$ cat src/rtl/microc_pkg.sv
// Shared constants for the microc_stk datapath: ALU op encodings and instruction geometry.
// Optional carry flag is enabled by defining MICROC_CARRY_EN.
package microc_pkg;

  localparam int unsigned OPC_W = 6;

  localparam logic [2:0] ALU_A    = 3'b000;
  localparam logic [2:0] ALU_NOTA = 3'b001;
  localparam logic [2:0] ALU_ADD  = 3'b010;
  localparam logic [2:0] ALU_SUB  = 3'b011;
  localparam logic [2:0] ALU_AND  = 3'b100;
  localparam logic [2:0] ALU_OR   = 3'b101;
  localparam logic [2:0] ALU_NEGA = 3'b110;
  localparam logic [2:0] ALU_NEGB = 3'b111;

  // Opcode plus three register-address fields.
  function automatic int unsigned instr_w(input int unsigned ra_w);
    return OPC_W + 3 * ra_w;
  endfunction

endpackage

$ cat src/rtl/microc_stk_if.sv
// Control-unit <-> datapath bundle for microc_stk; carries port c when MICROC_CARRY_EN is defined.
interface microc_stk_if #(
  parameter int unsigned RA_W = 4,
  parameter int unsigned PC_W = 10
) ();
  import microc_pkg::*;

  localparam int unsigned INSTR_W = instr_w(RA_W);

  logic [INSTR_W-1:0] instr;
  logic [PC_W-1:0]    pc;
  logic [OPC_W-1:0]   opcode;
  logic               z;
  logic               s_inc;
  logic               s_inm;
  logic               we3;
  logic               wez;
  logic [2:0]         op;
  logic               push;
  logic               pop;
  logic               stk_full;
  logic               stk_empty;
  logic               stk_err;
`ifdef MICROC_CARRY_EN
  logic               c;

  modport master (output instr, s_inc, s_inm, we3, wez, op, push, pop,
                  input  pc, opcode, z, stk_full, stk_empty, stk_err, c);
  modport slave  (input  instr, s_inc, s_inm, we3, wez, op, push, pop,
                  output pc, opcode, z, stk_full, stk_empty, stk_err, c);
`else
  modport master (output instr, s_inc, s_inm, we3, wez, op, push, pop,
                  input  pc, opcode, z, stk_full, stk_empty, stk_err);
  modport slave  (input  instr, s_inc, s_inm, we3, wez, op, push, pop,
                  output pc, opcode, z, stk_full, stk_empty, stk_err);
`endif

endinterface

$ cat src/rtl/microc_retstack.sv
// Hardware return-address LIFO; pop wins over push, misuse sets a sticky error until reset.
module microc_retstack #(
  parameter int unsigned PC_W        = 10,
  parameter int unsigned STACK_DEPTH = 4
) (
  input  logic            clk,
  input  logic            reset,
  input  logic            push,
  input  logic            pop,
  input  logic [PC_W-1:0] din,
  output logic [PC_W-1:0] top,
  output logic            full,
  output logic            empty,
  output logic            err
);

  localparam int unsigned PTR_W = $clog2(STACK_DEPTH + 1);
  localparam int unsigned IDX_W = $clog2(STACK_DEPTH);

  logic [PC_W-1:0]  mem [STACK_DEPTH];
  logic [PTR_W-1:0] ptr;

  assign full  = (ptr == PTR_W'(STACK_DEPTH));
  assign empty = (ptr == '0);
  assign top   = mem[IDX_W'(ptr - PTR_W'(1))];

  always_ff @(posedge clk) begin
    if (reset) begin
      ptr <= '0;
      err <= 1'b0;
    end else if (pop) begin
      if (empty) err <= 1'b1;
      else       ptr <= ptr - PTR_W'(1);
    end else if (push) begin
      if (full) err <= 1'b1;
      else      ptr <= ptr + PTR_W'(1);
    end
  end

  // Entry storage needs no reset; the pointer alone defines validity.
  always_ff @(posedge clk) begin
    if (!reset && push && !pop && !full)
      mem[IDX_W'(ptr)] <= din;
  end

endmodule

$ cat src/rtl/microc_stk.sv
// Single-cycle microcontroller datapath with CALL/RET return stack.
// Define MICROC_CARRY_EN to add the carry/borrow flag c.
module microc_stk
  import microc_pkg::*;
#(
  parameter int unsigned DATA_W      = 8,
  parameter int unsigned RA_W        = 4,
  parameter int unsigned PC_W        = 10,
  parameter int unsigned STACK_DEPTH = 4
) (
  input  logic         clk,
  input  logic         reset,
  microc_stk_if.slave  bus
);

  localparam int unsigned INSTR_W = instr_w(RA_W);
  localparam int unsigned NREG    = 2 ** RA_W;

  logic [RA_W-1:0]   wa, ra1, ra2;
  logic [DATA_W-1:0] imm, rd1, rd2, alu, wd;
  logic [PC_W-1:0]   target, pc_q, pc_inc, pc_nx, stk_top;
  logic              z_q, stk_full, stk_empty, stk_err;
  logic [DATA_W-1:0] rf [NREG];

  assign wa          = bus.instr[RA_W-1:0];
  assign ra2         = bus.instr[2*RA_W-1:RA_W];
  assign ra1         = bus.instr[3*RA_W-1:2*RA_W];
  assign imm         = bus.instr[RA_W+DATA_W-1:RA_W];
  assign target      = bus.instr[PC_W-1:0];
  assign bus.opcode  = bus.instr[INSTR_W-1 -: OPC_W];

  // R0 is hardwired to zero on reads; writes to it are dropped.
  assign rd1 = (ra1 == '0) ? '0 : rf[ra1];
  assign rd2 = (ra2 == '0) ? '0 : rf[ra2];
  assign wd  = bus.s_inm ? imm : alu;

  always_ff @(posedge clk) begin
    if (bus.we3 && wa != '0)
      rf[wa] <= wd;
  end

  always_comb begin
    alu = '0;
    case (bus.op)
      ALU_A:    alu = rd1;
      ALU_NOTA: alu = ~rd1;
      ALU_ADD:  alu = rd1 + rd2;
      ALU_SUB:  alu = rd1 - rd2;
      ALU_AND:  alu = rd1 & rd2;
      ALU_OR:   alu = rd1 | rd2;
      ALU_NEGA: alu = DATA_W'(0) - rd1;
      ALU_NEGB: alu = DATA_W'(0) - rd2;
      default:  alu = '0;
    endcase
  end

  microc_retstack #(
    .PC_W        (PC_W),
    .STACK_DEPTH (STACK_DEPTH)
  ) u_retstack (
    .clk   (clk),
    .reset (reset),
    .push  (bus.push),
    .pop   (bus.pop),
    .din   (pc_inc),
    .top   (stk_top),
    .full  (stk_full),
    .empty (stk_empty),
    .err   (stk_err)
  );

  assign pc_inc = pc_q + PC_W'(1);

  // RET outranks CALL; an underflowing RET falls through to pc+1.
  always_comb begin
    pc_nx = bus.s_inc ? pc_inc : target;
    if (bus.pop)       pc_nx = stk_empty ? pc_inc : stk_top;
    else if (bus.push) pc_nx = target;
  end

  always_ff @(posedge clk) begin
    if (reset) begin
      pc_q <= '0;
      z_q  <= 1'b0;
    end else begin
      pc_q <= pc_nx;
      if (bus.wez) z_q <= (alu == '0);
    end
  end

`ifdef MICROC_CARRY_EN
  logic [DATA_W:0] sum_ext;
  logic            c_q, c_nx;

  assign sum_ext = {1'b0, rd1} + {1'b0, rd2};

  always_comb begin
    c_nx = 1'b0;
    if (bus.op == ALU_ADD)      c_nx = sum_ext[DATA_W];
    else if (bus.op == ALU_SUB) c_nx = (rd1 < rd2);
  end

  always_ff @(posedge clk) begin
    if (reset)        c_q <= 1'b0;
    else if (bus.wez) c_q <= c_nx;
  end

  assign bus.c = c_q;
`endif

  assign bus.pc        = pc_q;
  assign bus.z         = z_q;
  assign bus.stk_full  = stk_full;
  assign bus.stk_empty = stk_empty;
  assign bus.stk_err   = stk_err;

endmodule

$ cat src/flat_wrapper.sv
// flat-port wrapper written by rule: the top's interface ports become plain ports
module microc_stk_flat import microc_pkg::*;
#(
  parameter int unsigned DATA_W      = 8,
  parameter int unsigned RA_W        = 4,
  parameter int unsigned PC_W        = 10,
  parameter int unsigned STACK_DEPTH = 4
)
  (clk, reset, bus_instr, bus_s_inc, bus_s_inm, bus_we3, bus_wez, bus_op, bus_push, bus_pop, bus_pc, bus_opcode, bus_z, bus_stk_full, bus_stk_empty, bus_stk_err);
  microc_stk_if #(.RA_W(RA_W), .PC_W(PC_W)) bus_i ();
  input  logic clk;
  input  logic reset;
  input wire logic [$bits(bus_i.instr)-1:0] bus_instr;
  input wire logic [$bits(bus_i.s_inc)-1:0] bus_s_inc;
  input wire logic [$bits(bus_i.s_inm)-1:0] bus_s_inm;
  input wire logic [$bits(bus_i.we3)-1:0] bus_we3;
  input wire logic [$bits(bus_i.wez)-1:0] bus_wez;
  input wire logic [$bits(bus_i.op)-1:0] bus_op;
  input wire logic [$bits(bus_i.push)-1:0] bus_push;
  input wire logic [$bits(bus_i.pop)-1:0] bus_pop;
  output wire logic [$bits(bus_i.pc)-1:0] bus_pc;
  output wire logic [$bits(bus_i.opcode)-1:0] bus_opcode;
  output wire logic [$bits(bus_i.z)-1:0] bus_z;
  output wire logic [$bits(bus_i.stk_full)-1:0] bus_stk_full;
  output wire logic [$bits(bus_i.stk_empty)-1:0] bus_stk_empty;
  output wire logic [$bits(bus_i.stk_err)-1:0] bus_stk_err;
  assign bus_i.instr = bus_instr;
  assign bus_i.s_inc = bus_s_inc;
  assign bus_i.s_inm = bus_s_inm;
  assign bus_i.we3 = bus_we3;
  assign bus_i.wez = bus_wez;
  assign bus_i.op = bus_op;
  assign bus_i.push = bus_push;
  assign bus_i.pop = bus_pop;
  assign bus_pc = bus_i.pc;
  assign bus_opcode = bus_i.opcode;
  assign bus_z = bus_i.z;
  assign bus_stk_full = bus_i.stk_full;
  assign bus_stk_empty = bus_i.stk_empty;
  assign bus_stk_err = bus_i.stk_err;
  microc_stk #(.DATA_W(DATA_W), .RA_W(RA_W), .PC_W(PC_W), .STACK_DEPTH(STACK_DEPTH)) u_core (.clk(clk), .reset(reset), .bus(bus_i));
endmodule
$ cat config.mk
export PLATFORM = ihp-sg13g2
export DESIGN_NAME = microc_stk_flat
export DESIGN_NICKNAME = d
export VERILOG_FILES = /design/src/rtl/microc_pkg.sv /design/src/rtl/microc_stk_if.sv /design/src/rtl/microc_retstack.sv /design/src/rtl/microc_stk.sv /design/src/flat_wrapper.sv
export SDC_FILE = /design/constraint.sdc
export NUM_CORES = 1
export LEC_CHECK = 0
export ABC_AREA = 1
export BUFFER_PORTS_ARGS = -buffer_cell sg13g2_buf_2
export CAP_MARGIN = 20
export CORE_ASPECT_RATIO = 0.75
export CORE_MARGIN = 24
export CORE_UTILIZATION = 56
export CTS_CLUSTER_SIZE = 4
export DETAILED_ROUTE_END_ITERATION = 16
export GPL_ROUTABILITY_DRIVEN = 1
export PLACE_DENSITY = 0.79
export SLEW_MARGIN = 30
export SYNTH_ARGS = -nofsm -noshare
export SYNTH_HDL_FRONTEND = slang
export SYNTH_SLANG_ARGS = --single-unit
$ cat constraint.sdc
create_clock -name clk -period 1.9 [get_ports clk]
set_input_delay 0.095 -clock clk [delete_from_list [all_inputs] [get_ports clk]]
set_output_delay 0.095 -clock clk [all_outputs]
set_load 0.02 [all_outputs]
**Yosys cells after proc, flatten, opt, wreduce, memory -nomap -nowiden**

Memory sizes are Yosys's and may differ from the RTL's.
Index checks and enable logic that the tools add are counted.

- Register bits after elaboration: 15
- Bits in writable memories: 168
- Input port bits: 29
- Output and inout bits: 20
- Word-level logic and storage cells: 64
- Memories: 2

Memory list:

| name | depth | bits a word | read ports | clocked after Yosys merged registers in | wr ports | line | source |
|---|---|---|---|---|---|---|---|
| u_core.rf | 16 | 8 | 2 | 0 | 1 | microc_stk.sv:23 | `logic [DATA_W-1:0] rf [NREG];` |
| u_core.u_retstack.mem | 4 | 10 | 1 | 0 | 1 | microc_retstack.sv:20 | `logic [PC_W-1:0] mem [STACK_DEPTH];` |

- Add/subtract/negate cells: 7
- Equality and inequality tests: 11
- Mux-type cells: 20
- Bitwise operators: 3
- Reduce and logical (&&, ||, !) cells: 17

Operators with widths:

| kind | count |
|---|---|
| $pmux W8 S8 | 1 |
| $mux W10 | 4 |
| $mux W8 | 3 |
| $sub A1 B8 Y8 const A | 2 |
| $eq A3 B3 Y1 const B | 5 |
| $mux W3 | 4 |
| $add A10 B1 Y10 const B | 1 |
| $add A8 B8 Y8 | 1 |
| $and A8 B8 Y8 | 1 |
| $logic_not A4 Y1 | 2 |
| $logic_not A8 Y1 | 1 |
| $mux W1 | 8 |
| $not A8 Y8 | 1 |
| $or A8 B8 Y8 | 1 |
| $sub A8 B8 Y8 | 1 |
| $eq A3 B2 Y1 const B | 2 |
| $logic_not A3 Y1 | 2 |
| $reduce_and A3 Y1 | 2 |
| $logic_and A1 B1 Y1 | 4 |
| $ne A2 B2 Y1 const B | 2 |
| $reduce_bool A2 Y1 | 2 |
| $reduce_bool A4 Y1 | 1 |
| $add A3 B1 Y3 const B | 1 |
| $eq A3 B1 Y1 const B | 1 |
| other kinds (3) | 5 |

**Logic depth before layout (Yosys ltp)**

Gate-level depths: netlist (run 1).

- Word-level depth: 6
- Gate-level depth with buffers: 29
- Mapped depth without buffers: 26

**By module**

From an unflattened synthesis (run 1), not the netlist that was laid out.

- Cell total of the unflattened synthesis: 1501
- Area, all modules: 20198.5 um2

Modules (own cells, without submodules):

| module | instances | cells each | area an instance (um2) | seq. area each (um2) |
|---|---|---|---|---|
| microc_stk | 1 | 1241 | 16352.7 | 6417.5 |
| microc_retstack | 1 | 260 | 3845.8 | 2155.5 |

**Worst setup path before layout (run 1)**

No wires, ideal clock.

- Path kind: input to register
- Start: input port bus_instr[6]
- End: memory u_core.rf[11][7]
- Setup time: 120 ps
- Arrival: 1917 ps
- Data required time: 1780 ps
- Slack: -137 ps
- Stages on the path: 25
- Buffers on the path: 6
- Cells stage by stage: buf_8 buf_16 buf_16 buf_16 o21ai_1 a221oi_1 a21oi_1 nand3_1 xnor2_1 xor2_1 nand2_2 nand2_2 nand2_2 nand2_2 nand2_2 nand2_2 nand2_2 nand2_1 nand2_2 nand3_1 nand3_1 buf_8 buf_16 nand3_1 nand2_2

- Longest elaborated chain between the ends: 5
- Elaborated cells on any way between the ends: 10
- Classes of those cells: add/sub: 3; mux: 3; bitwise: 2; reduce/logical: 1; memory: 1

RTL lines:

| what | line | source |
|---|---|---|
| start: declaration | flat_wrapper.sv:13 | `input wire logic [$bits(bus_i.instr)-1:0] bus_instr;` |
| $mem_v2 Z16 W8 / $logic_not A4 Y1 (equally long branches) | n/a |  |
| $mux W8 * | microc_stk.sv:34 | `assign rd2 = (ra2 == '0) ? '0 : rf[ra2];` |
| $sub A1 B8 Y8, or another cell as far along | microc_stk.sv:52 | `ALU_NEGB: alu = DATA_W'(0) - rd2;` |
| $pmux W8 S8 * | microc_stk.sv:44 | `case (bus.op)` |
| $mux W8 * | microc_stk.sv:35 | `assign wd = bus.s_inm ? imm : alu;` |
| end: declaration | microc_stk.sv:23 |  |

Every way passes the cells marked *; elsewhere a longest branch is shown, timed or not.

==> impl_metrics.env, run 1 <==
export IMPL_startpoint_type="flop"
export IMPL_ys_flop_type="dfrbpq_1"
export IMPL_fin_setup_tns_ns=-27.03
export IMPL_drtAntennaViolNets=0
export IMPL_rsz0062_at_grt="true"
export IMPL_final_max_slew_viol_count=0
export IMPL_ios=49
export IMPL_final_area_mm2=0.0260
export IMPL_ys_ff_latch=175
export IMPL_peakVddDrop_v=0.00942
export IMPL_syn_area_per_cell_um2=13.7
export IMPL_synth_top_area_share=0.431
export IMPL_nNetsFinal=2027
export IMPL_cts_inserted_buffers=49
export IMPL_skew_ns=0.0197
export IMPL_place_congestion=0.574
export IMPL_clock_fmax_mhz=433
export IMPL_cts_buffer_depth=3
export IMPL_hold_violations=0
export IMPL_setup_ws_ns=-0.409
export IMPL_final_core_util=0.753
export IMPL_failed_checks="max-fanout violations, negative setup slack"
export IMPL_coreArea_mm2=0.0345
export IMPL_n_tap_cell=0
export IMPL_initial_core_util=0.576
export IMPL_arrival_ns=2.56
export IMPL_antenna_cells=0
export IMPL_route_detailed_wl_per_inst_um=26.0
export IMPL_synth_commonest_cells="a21oi_1 (214), nor2_1 (202), nand2_1 (186)"
export IMPL_synth_area_mm2=0.0199
export IMPL_drv_fanout=1
export IMPL_cp_cell_sequence="nand2_2 -> nand2_1 -> nand2_1 -> nand3_1 -> nand2_1 -> nand2_2 -> inv_4 -> nand3_1 -> nand2b_2 -> nand2b_1 -> nand2_2 -> xnor2_1 -> xnor2_1 -> nand2_2 -> nand2_2 -> nand2_2 -> nand3_1 -> nand3_1 -> nand3_1 -> buf_4 -> buf_8 -> nand3_1 -> nand2_1"
export IMPL_p_leak_nw=727
export IMPL_die_area_mm2=0.0561
export IMPL_grt_use_total=0.121
export IMPL_vias=11918
export IMPL_dr_pass1_iters=5
export IMPL_syn2layout_area_growth_pct=30.8
export IMPL_drv_cap=0
export IMPL_required_ns=2.15
export IMPL_clock_sinks=175
export IMPL_yosys_area_top_type="dfrbpq_1"
export IMPL_drive_above_1_share=0.187
export IMPL_post_dp_hpwl_um=39800
export IMPL_slowest_stage="dfrbpq_2"
export IMPL_worstMarginPinSlew_ns=0.533
export IMPL_max_stage_delay_ns=0.20
export IMPL_finalCritPeriodShare=1.22
export IMPL_h_tree_depth=5
export IMPL_powerDensity_mw_per_mm2=531
export IMPL_finalPower_mw=13.8
export IMPL_grt_max_degree=17
export IMPL_drcViolationCount=0
export IMPL_die_height_um=211
export IMPL_status="finished with violations"
export IMPL_setup_viol=107
export IMPL_slew_limit_headroom=0.788
export IMPL_synth_area_leaders="dfrbpq_1 (43%), a21oi_1 (9.8%), nor2_1 (7.4%)"
export IMPL_grt_pass1_vias=11502
export IMPL_worstHoldPathType="input port to flop"
export IMPL_crit_family="simple AND/OR/NAND/NOR gates"
export IMPL_endpoint_kind="flop"
export IMPL_drt_iter0_drc=1013
export IMPL_tritoncts="done"
export IMPL_grt_pass1_wl_um=79100
export IMPL_yosysMostFrequentCell="a21oi_1"
export IMPL_cts_root_buf="buf_8"
export IMPL_grt_ovfl_total=0
export IMPL_multiInputGateArea_mm2=0.00958
export IMPL_critical_path_class="flop to flop"
export IMPL_grt_antenna_before_repair=0
export IMPL_dp_slack_ns=-0.536
export IMPL_dpl_cell_area_mm2=0.0234
export IMPL_ys_types=39
export IMPL_clock_latency_ns=0.38
export IMPL_place_port_buffers=36
export IMPL_via_per_inst=5.93
export IMPL_crit_fanout=4
export IMPL_clkTransAtPathRegs_ns=0.03
export IMPL_drt_wl_total_um=52300
export IMPL_die_w_um=266
export IMPL_min_period_ns=2.31
export IMPL_crit_buf_inv=3
export IMPL_ys_seq_area_frac=0.431
export IMPL_synth_cells=1448
export IMPL_area_sequential_mm2=0.00859
export IMPL_nFillCells=1528
export IMPL_yosys_warnings=2
export IMPL_placementRows=42
## flip-flops by register name, indices dropped and copies added, names as in the netlist
name / flops
u_core.u_retstack.ptr: 3
u_core.bus.z: 1
u_core.u_retstack.err: 1
u_core.rf: 120
u_core.bus.pc: 10
u_core.u_retstack.mem: 40
## placed cells by master (no fill, tap or decap), types with 17 or more instances in the layout
master / n
a221oi_1: 17
nand2_1: 165
dfrbpq_1: 166
nand3_1: 60
nand2_2: 54
buf_2: 96
tiehi: 175
nand2b_1: 30
buf_1: 282
nor3_1: 18
buf_8: 71
a21oi_2: 69
a21oi_1: 159
o21ai_1: 146
inv_1: 134
nor2_1: 194
a22oi_1: 37
buf_16: 20
## worst min-delay path, delay by kind of cell
kind | cells | cell delay, ns
AOI/OAI and AO/OA | 1 | 0.10
buffers and inverters | 1 | 0.09
and+or+nand+nor | 1 | 0.05
## layer usage
metal | global-route usage | wire length, um
Metal2 | 0.265 | 23500
Metal3 | 0.215 | 25000
Metal4 | 0.00742 | 3570
Metal5 | 0 | 202
## cell families (layout without fill, tap and decap cells)
kind of cell / Yosys count / after routing / share of synthesized area
simple gates: 576 / 576 / 0.234
compound gates: 431 / 431 / 0.209
buf+inv: 244 / 633 / 0.109
flops: 175 / 175 / 0.431
xor+xnor: 17 / 17 / 0.0124
mux: 4 / 4 / 0.00365
other cells: 1 / 175 / 0.000365
## stage by stage
step	instances	hold WS, ns
2_1_floorplan	1622	0.239
5_1_grt	2011	0.00519
4_1_cts	1996	0.00350
6_report	2011	0.0262
3_3_place_gp	1909	0.190
3_5_place_dp	1909	0.190
## where the power goes
part | switching, mW | internal (mW) | total, mW
Clock | 1.26 | 2.52 | 3.78
Sequential | 0.452 | 6.35 | 6.80
Combinational | 1.83 | 1.38 | 3.21
## final cells by class
type / instances / area share
Clock buffer: 49 / 0.0579
Clock inverter: 15 / 0.00314
Inverter: 140 / 0.0326
Multi-Input combinational cell: 1028 / 0.368
Sequential cell: 175 / 0.330
Tie cell: 175 / 0.0488
Timing Repair Buffer: 429 / 0.159
## repair_timing
item	4_1_cts	5_1_grt
resized for setup	77	64
setup endpoints to repair	91	122
hold buffers	2	0
setup buffers	42	19
pin swaps	35	37
endpoints found under the hold margin	2	0
## worst paths after layout
kind,cells after the start,slack [ns],to,from
max,23,-0.41,u_core.rf[4][7]$_DFFE_PP_,u_core.rf[7][1]$_DFFE_PP_
min,3,0.03,u_core.bus.pc[0]$_SDFF_PP0_,bus_instr[0]
max reg2reg,23,-0.41,u_core.rf[4][7]$_DFFE_PP_,u_core.rf[7][1]$_DFFE_PP_
min reg2reg,2,0.30,u_core.u_retstack.mem[0][7]$_DFFE_PP_,u_core.u_retstack.mem[0][7]$_DFFE_PP_
No activity file was read; power rests on OpenSTA's default activity.
==> run 2, diff against run 1 <==
GPL_TIMING_DRIVEN = 0   (was default)
SYNTH_HIERARCHICAL = 1   (was default)
==> impl_metrics.env, run 2 <==
export IMPL_status="finished with violations"
export IMPL_failed_checks="max-fanout violations, negative setup slack"
export IMPL_synth_compound_area_frac=0.202
export IMPL_min_period_ns=2.62
export IMPL_yosysMostFrequentCell="nand2_1"
export IMPL_holdWs_ns=0.0371
export IMPL_synth_xor_area_share=0.0129
export IMPL_clkTransAtPathRegs_ns=0.03
export IMPL_cts_root_buf="buf_8"
export IMPL_r2r_end="u_core/rf[5][6]$_DFFE_PP_"
export IMPL_ys_ff_latch=175
export IMPL_clock_sinks=175
export IMPL_endpoint_kind="flop"
export IMPL_vias=12018
export IMPL_grt_antenna_before_repair=0
export IMPL_setup_viol=114
export IMPL_critical_path_class="input port to flop"
export IMPL_drv_cap=0
export IMPL_finalCritPeriodShare=1.38
export IMPL_ys_seq_area_frac=0.424
export IMPL_dr_pass1_iters=4
export IMPL_synth_commonest_cells="nand2_1 (267), a21oi_1 (223), dfrbpq_1 (175)"
export IMPL_peakVddDrop_v=0.0102
export IMPL_drtAntennaViolNets=0
export IMPL_n_tap_cell=0
export IMPL_route_detailed_wl_per_inst_um=28.9
export IMPL_yosys_area_top_type="dfrbpq_1"
export IMPL_area_sequential_mm2=0.00860
export IMPL_nNetsFinal=1941
export IMPL_clock_fmax_mhz=381
export IMPL_syn_area_per_cell_um2=13.5
export IMPL_startpoint_type="input port"
export IMPL_h_tree_depth=5
export IMPL_place_congestion=0.527
export IMPL_required_ns=2.14
export IMPL_synth_area_leaders="dfrbpq_1 (42%), a21oi_1 (10%), nand2_1 (9.6%)"
export IMPL_drive_above_1_share=0.184
export IMPL_die_area_mm2=0.0568
export IMPL_antenna_cells=0
export IMPL_worstHoldPathType="input port to flop"
export IMPL_post_dp_hpwl_um=42500
export IMPL_top_register="u_core/rf"
export IMPL_drt_wl_total_um=55700
export IMPL_coreArea_mm2=0.0347
export IMPL_clock_latency_ns=0.38
export IMPL_die_height_um=212
export IMPL_ys_flop_type="dfrbpq_1"
export IMPL_worstMarginPinSlew_ns=0.848
export IMPL_place_port_buffers=31
export IMPL_startpoint="bus_instr[6]"
export IMPL_rsz0062_at_grt="true"
export IMPL_grt_pass1_wl_um=82200
export IMPL_ys_types=37
export IMPL_grt_pass1_vias=11567
export IMPL_nFillCells=1598
export IMPL_yosys_warnings=6
export IMPL_drcViolationCount=0
export IMPL_synth_simple_gate_area_frac=0.255
export IMPL_die_w_um=267
export IMPL_p_leak_nw=755
export IMPL_grt_ovfl_total=0
export IMPL_drt_iter0_drc=884
export IMPL_reg2reg_from="u_core/rf[8][0]$_DFFE_PP_"
export IMPL_synth_top_area_share=0.424
export IMPL_fin_cells=1925
export IMPL_arrival_ns=2.87
export IMPL_skew_ns=0.0180
export IMPL_drv_fanout=1
export IMPL_layout_commonest_cell="nand2_1"
export IMPL_initial_core_util=0.581
export IMPL_largest_reg_flops=120
export IMPL_synth_cells=1501
export IMPL_via_per_inst=6.24
export IMPL_final_max_slew_viol_count=0
export IMPL_setup_ws_ns=-0.723
export IMPL_synth_comb_area_leader="simple AND/OR/NAND/NOR gates"
export IMPL_synth_area_mm2=0.0202
export IMPL_final_cell_mix="nand2_1 (257), a21oi_1 (179), tiehi (175), dfrbpq_1 (161), nor2_1 (149)"
export IMPL_fin_setup_tns_ns=-51.48
export IMPL_ios=49
export IMPL_reg2reg_slack_ns=-0.71
export IMPL_hold_violations=0
export IMPL_r2r_cells=23
export IMPL_placementRows=42
export IMPL_crit_fanout=8
export IMPL_grt_use_total=0.126
export IMPL_cts_inserted_buffers=49
export IMPL_syn2layout_area_growth_pct=26.7
export IMPL_post_place_cells=1786
export IMPL_powerDensity_mw_per_mm2=512
export IMPL_muxShareOfSynthArea=0.000898
export IMPL_tritoncts="done"
export IMPL_slew_limit_headroom=0.662
export IMPL_grt_max_degree=17
export IMPL_dp_slack_ns=-1.81
export IMPL_cp_endpoint="u_core/rf[5][6]$_DFFE_PP_"
export IMPL_multiInputGateArea_mm2=0.00981
export IMPL_cts_buffer_depth=3
[run 2: cell count changes in the layout (fill, tap and decap cells not counted), moves of 11 or more]
| cell | delta |
|---|---|
| nor2_1 | -45 |
| nand2_2 | -14 |
| buf_8 | -13 |
| o21ai_1 | -20 |
| nand3_1 | +36 |
| nand2_1 | +92 |
| buf_1 | -139 |
| buf_16 | +11 |
| buf_2 | -26 |
| a21oi_1 | +20 |
| a21oi_2 | -12 |
| buf_4 | +26 |
[run 2: metrics by stage]
stage	total power, mW	util	cell area, um2
after detailed placement	8.80	0.647	22500
after global routing	13.6	0.737	25600
after CTS	12.9	0.725	25200
after global placement	8.61	0.630	21900
after floorplan	8.07	-	21600
final	13.1	0.737	25600
[run 2: timing repair]
| item | CTS | global route |
|---|---|---|
| pin swaps | 28 | 31 |
| hold buffers | 4 | 0 |
| endpoints found under the setup margin | 121 | 121 |
| resized for setup | 146 | 40 |
| setup buffers | 51 | 26 |
| hold endpoints to repair | 6 | 0 |
[run 2: report_power, final]
part / total [mW] / switching [mW] / internal [mW]
logic: 2.72 / 1.59 / 1.12
clock network: 3.78 / 1.26 / 2.52
registers: 6.61 / 0.436 / 6.17
[run 2: critical path, cell delays in order]
cell     delay, ns
buf_16        0.06
buf_16        0.06
buf_2         0.16
buf_16        0.12
buf_1         0.16
o21ai_1       0.10
a22oi_1       0.09
nand3_1       0.14
nand2_2       0.10
nand3_1       0.20
nand2_2       0.10
nand3_1       0.20
xor2_1        0.19
xor2_1        0.19
nand2_2       0.08
nand2_2       0.05
nand2_2       0.07
buf_1         0.07
nand2_1       0.03
o21ai_1       0.10
o21ai_1       0.14
buf_4         0.15
buf_16        0.08
buf_16        0.07
a21oi_2       0.05
[run 2: area by class of cell]
cell class | count | share of cell area
buffer | 103 | 0.0597
clock buffer | 49 | 0.0587
clock inverter | 15 | 0.00319
inverter | 145 | 0.0332
multi-input combinational | 1076 | 0.383
sequential | 175 | 0.336
tie | 175 | 0.0496
timing repair buffer | 187 | 0.0765
[run 2: logic make-up after synthesis]
kind of cell / after synthesis
DFF: 175
buffers and inverters: 248
AOI/OAI and AO/OA: 421
muxes: 1
and+or+nand+nor: 636
other: 2
xor gates and xnor gates: 18
[run 2: worst min-delay path by stage]
stage                  from                            endpoint  depth (start not counted)
3_3_place_gp          reset         u_core/bus.pc[4]$_SDFF_PP0_                          2
5_1_grt        bus_instr[1]           u_core/rf[8][7]$_DFFE_PP_                          5
6_report       bus_instr[1]           u_core/rf[8][7]$_DFFE_PP_                          5
4_1_cts        bus_instr[1]         u_core/bus.pc[1]$_SDFF_PP0_                          5
2_1_floorplan         reset  u_core/u_retstack/err$_SDFFE_PP0P_                          1
3_5_place_dp          reset         u_core/bus.pc[4]$_SDFF_PP0_                          2
[run 2: routing by layer]
| metal | routed length [um] | GRT usage | vias up | part of all wire |
|---|---|---|---|---|
| Metal1 | - | - | 5759 | - |
| Metal2 | 23100 | 0.261 | 5336 | 0.42 |
| Metal3 | 26300 | 0.225 | 787 | 0.47 |
| Metal4 | 4370 | 0.0102 | 136 | 0.078 |
| Metal5 | 1860 | 0.00846 | - | 0.033 |
==> run 3, diff against run 2 <==
SKIP_LAST_GASP = 1   (was default)
==> impl_metrics.env, run 3 (synthesis results as in run 2) <==
export IMPL_die_area_mm2=0.0568
export IMPL_grt_max_degree=17
export IMPL_clock_latency_ns=0.38
export IMPL_worstHoldPathType="input port to flop"
export IMPL_tritoncts="done"
export IMPL_failed_checks="max-fanout violations, negative setup slack"
export IMPL_cts_inserted_buffers=49
export IMPL_route_detailed_wl_per_inst_um=28.7
export IMPL_clkTransAtPathRegs_ns=0.03
export IMPL_top_register="u_core/rf"
export IMPL_skew_ns=0.0189
export IMPL_reg2reg_slack_ns=-0.76
export IMPL_r2r_cells=24
export IMPL_hold_violations=0
export IMPL_p_leak_nw=761
export IMPL_initial_core_util=0.581
export IMPL_drive_above_1_share=0.170
export IMPL_n_tap_cell=0
export IMPL_min_period_ns=2.66
export IMPL_die_w_um=267
export IMPL_peakVddDrop_v=0.0103
export IMPL_wl_metal4_um=4180
export IMPL_rsz0062_at_grt="true"
export IMPL_post_place_cells=1786
export IMPL_via_per_inst=6.28
export IMPL_metal2_length_um=23000
export IMPL_post_dp_hpwl_um=42500
export IMPL_final_core_util=0.735
export IMPL_worstMarginPinSlew_ns=0.860
export IMPL_grt_antenna_before_repair=0
export IMPL_nFillCells=1596
export IMPL_clock_sinks=175
export IMPL_metal3WireLength_um=27000
export IMPL_setup_ws_ns=-0.760
export IMPL_drt_iter0_drc=896
export IMPL_status="finished with violations"
export IMPL_endpoint_kind="flop"
export IMPL_die_height_um=212
export IMPL_place_port_buffers=31
export IMPL_placementRows=42
export IMPL_drtAntennaViolNets=0
export IMPL_drt_wl_total_um=55500
export IMPL_holdWs_ns=0.0378
export IMPL_finalCritPeriodShare=1.40
export IMPL_cts_buffer_depth=3
export IMPL_grt_use_total=0.125
export IMPL_vias=12159
export IMPL_ios=49
export IMPL_drv_cap=0
export IMPL_fin_cells=1935
export IMPL_r2r_end="u_core/rf[13][7]$_DFFE_PP_"
export IMPL_reg2reg_from="u_core/rf[12][0]$_DFFE_PP_"
export IMPL_critical_path_class="flop to flop"
export IMPL_h_tree_depth=5
export IMPL_startpoint="u_core/rf[12][0]$_DFFE_PP_"
export IMPL_nNetsFinal=1951
export IMPL_syn2layout_area_growth_pct=26.4
export IMPL_final_cell_mix="nand2_1 (260), a21oi_1 (196), tiehi (175), dfrbpq_1 (162), buf_1 (156)"
export IMPL_cp_endpoint="u_core/rf[13][7]$_DFFE_PP_"
export IMPL_layout_commonest_cell="nand2_1"
export IMPL_required_ns=2.16
export IMPL_largest_reg_flops=120
export IMPL_powerDensity_mw_per_mm2=512
export IMPL_coreArea_mm2=0.0347
export IMPL_antenna_cells=0
export IMPL_place_congestion=0.527
export IMPL_setup_viol=119
export IMPL_grt_pass1_vias=11540
export IMPL_crit_fanout=8
export IMPL_grt_ovfl_total=0
export IMPL_dr_pass1_iters=5
export IMPL_top_layer="Metal5"
export IMPL_finalPower_mw=13.1
export IMPL_arrival_ns=2.92
export IMPL_clock_fmax_mhz=376
export IMPL_grt_pass1_wl_um=81900
export IMPL_cts_root_buf="buf_8"
export IMPL_startpoint_type="flop"
export IMPL_slew_limit_headroom=0.657
export IMPL_final_max_slew_viol_count=0
export IMPL_drcViolationCount=0
export IMPL_drv_fanout=1
export IMPL_dp_slack_ns=-1.81
-- run 3: report_power, final --
group | switching [mW] | internal, mW
logic | 1.57 | 1.12
clock network | 1.26 | 2.52
registers | 0.433 | 6.17
-- run 3: what timing repair did --
item	4_1_cts	5_1_grt
setup buffers	51	38
pin swaps	27	30
endpoints found under the hold margin	6	0
resized for setup	104	53
setup endpoints to repair	121	121
hold buffers	4	0
-- run 3: cell type report --
| cell class | count | area [um2] | share of cell area |
|---|---|---|---|
| tie | 175 | 1270 | 0.0498 |
| timing repair buffer | 197 | 2010 | 0.0789 |
| buffer | 103 | 1510 | 0.0591 |
| multi-input combinational | 1076 | 9700 | 0.380 |
| inverter | 145 | 851 | 0.0333 |
| clock buffer | 49 | 1500 | 0.0589 |
| clock inverter | 15 | 81.6 | 0.00320 |
| sequential | 175 | 8600 | 0.337 |
-- run 3: worst min-delay path by stage --
stage                             from                            endpoint  cells after the start
after global placement           reset         u_core/bus.pc[4]$_SDFF_PP0_                      2
after floorplan                  reset  u_core/u_retstack/err$_SDFFE_PP0P_                      1
after CTS                 bus_instr[1]         u_core/bus.pc[1]$_SDFF_PP0_                      5
final                     bus_instr[1]           u_core/rf[8][7]$_DFFE_PP_                      5
after detailed placement         reset         u_core/bus.pc[4]$_SDFF_PP0_                      2
after global routing      bus_instr[1]           u_core/rf[8][7]$_DFFE_PP_                      5
-- run 3: critical path, cell delays in order, from the launching register on --
cell	delay (ns)
dfrbpq_1	0.19
inv_2	0.04
nand2_1	0.05
nand3_1	0.06
nand3_1	0.13
nand3_1	0.08
nand2_2	0.13
nand2_2	0.08
nand3_1	0.19
nand2_2	0.10
nand3_1	0.20
xor2_1	0.19
xor2_1	0.19
nand2_2	0.08
nand2_2	0.05
nand2_2	0.07
nand2_2	0.04
nand2_2	0.04
nand3_1	0.06
nand3_1	0.19
buf_8	0.15
buf_16	0.08
buf_16	0.07
nand3_1	0.05
nand2_2	0.05
-- run 3: routing by layer --
layer	vias up	global-route usage
Metal5	-	0.00792
Metal4	110	0.00695
Metal3	847	0.226
Metal2	5420	0.261
Metal1	5782	-
-- run 3: through the flow --
stage	cell area, um2	setup TNS [ns]
5_1_grt	25500	-75.68
6_report	25500	-56.00
2_1_floorplan	21600	-1.11
3_5_place_dp	22500	-134.92
3_3_place_gp	21900	-58.97
4_1_cts	25000	-37.01
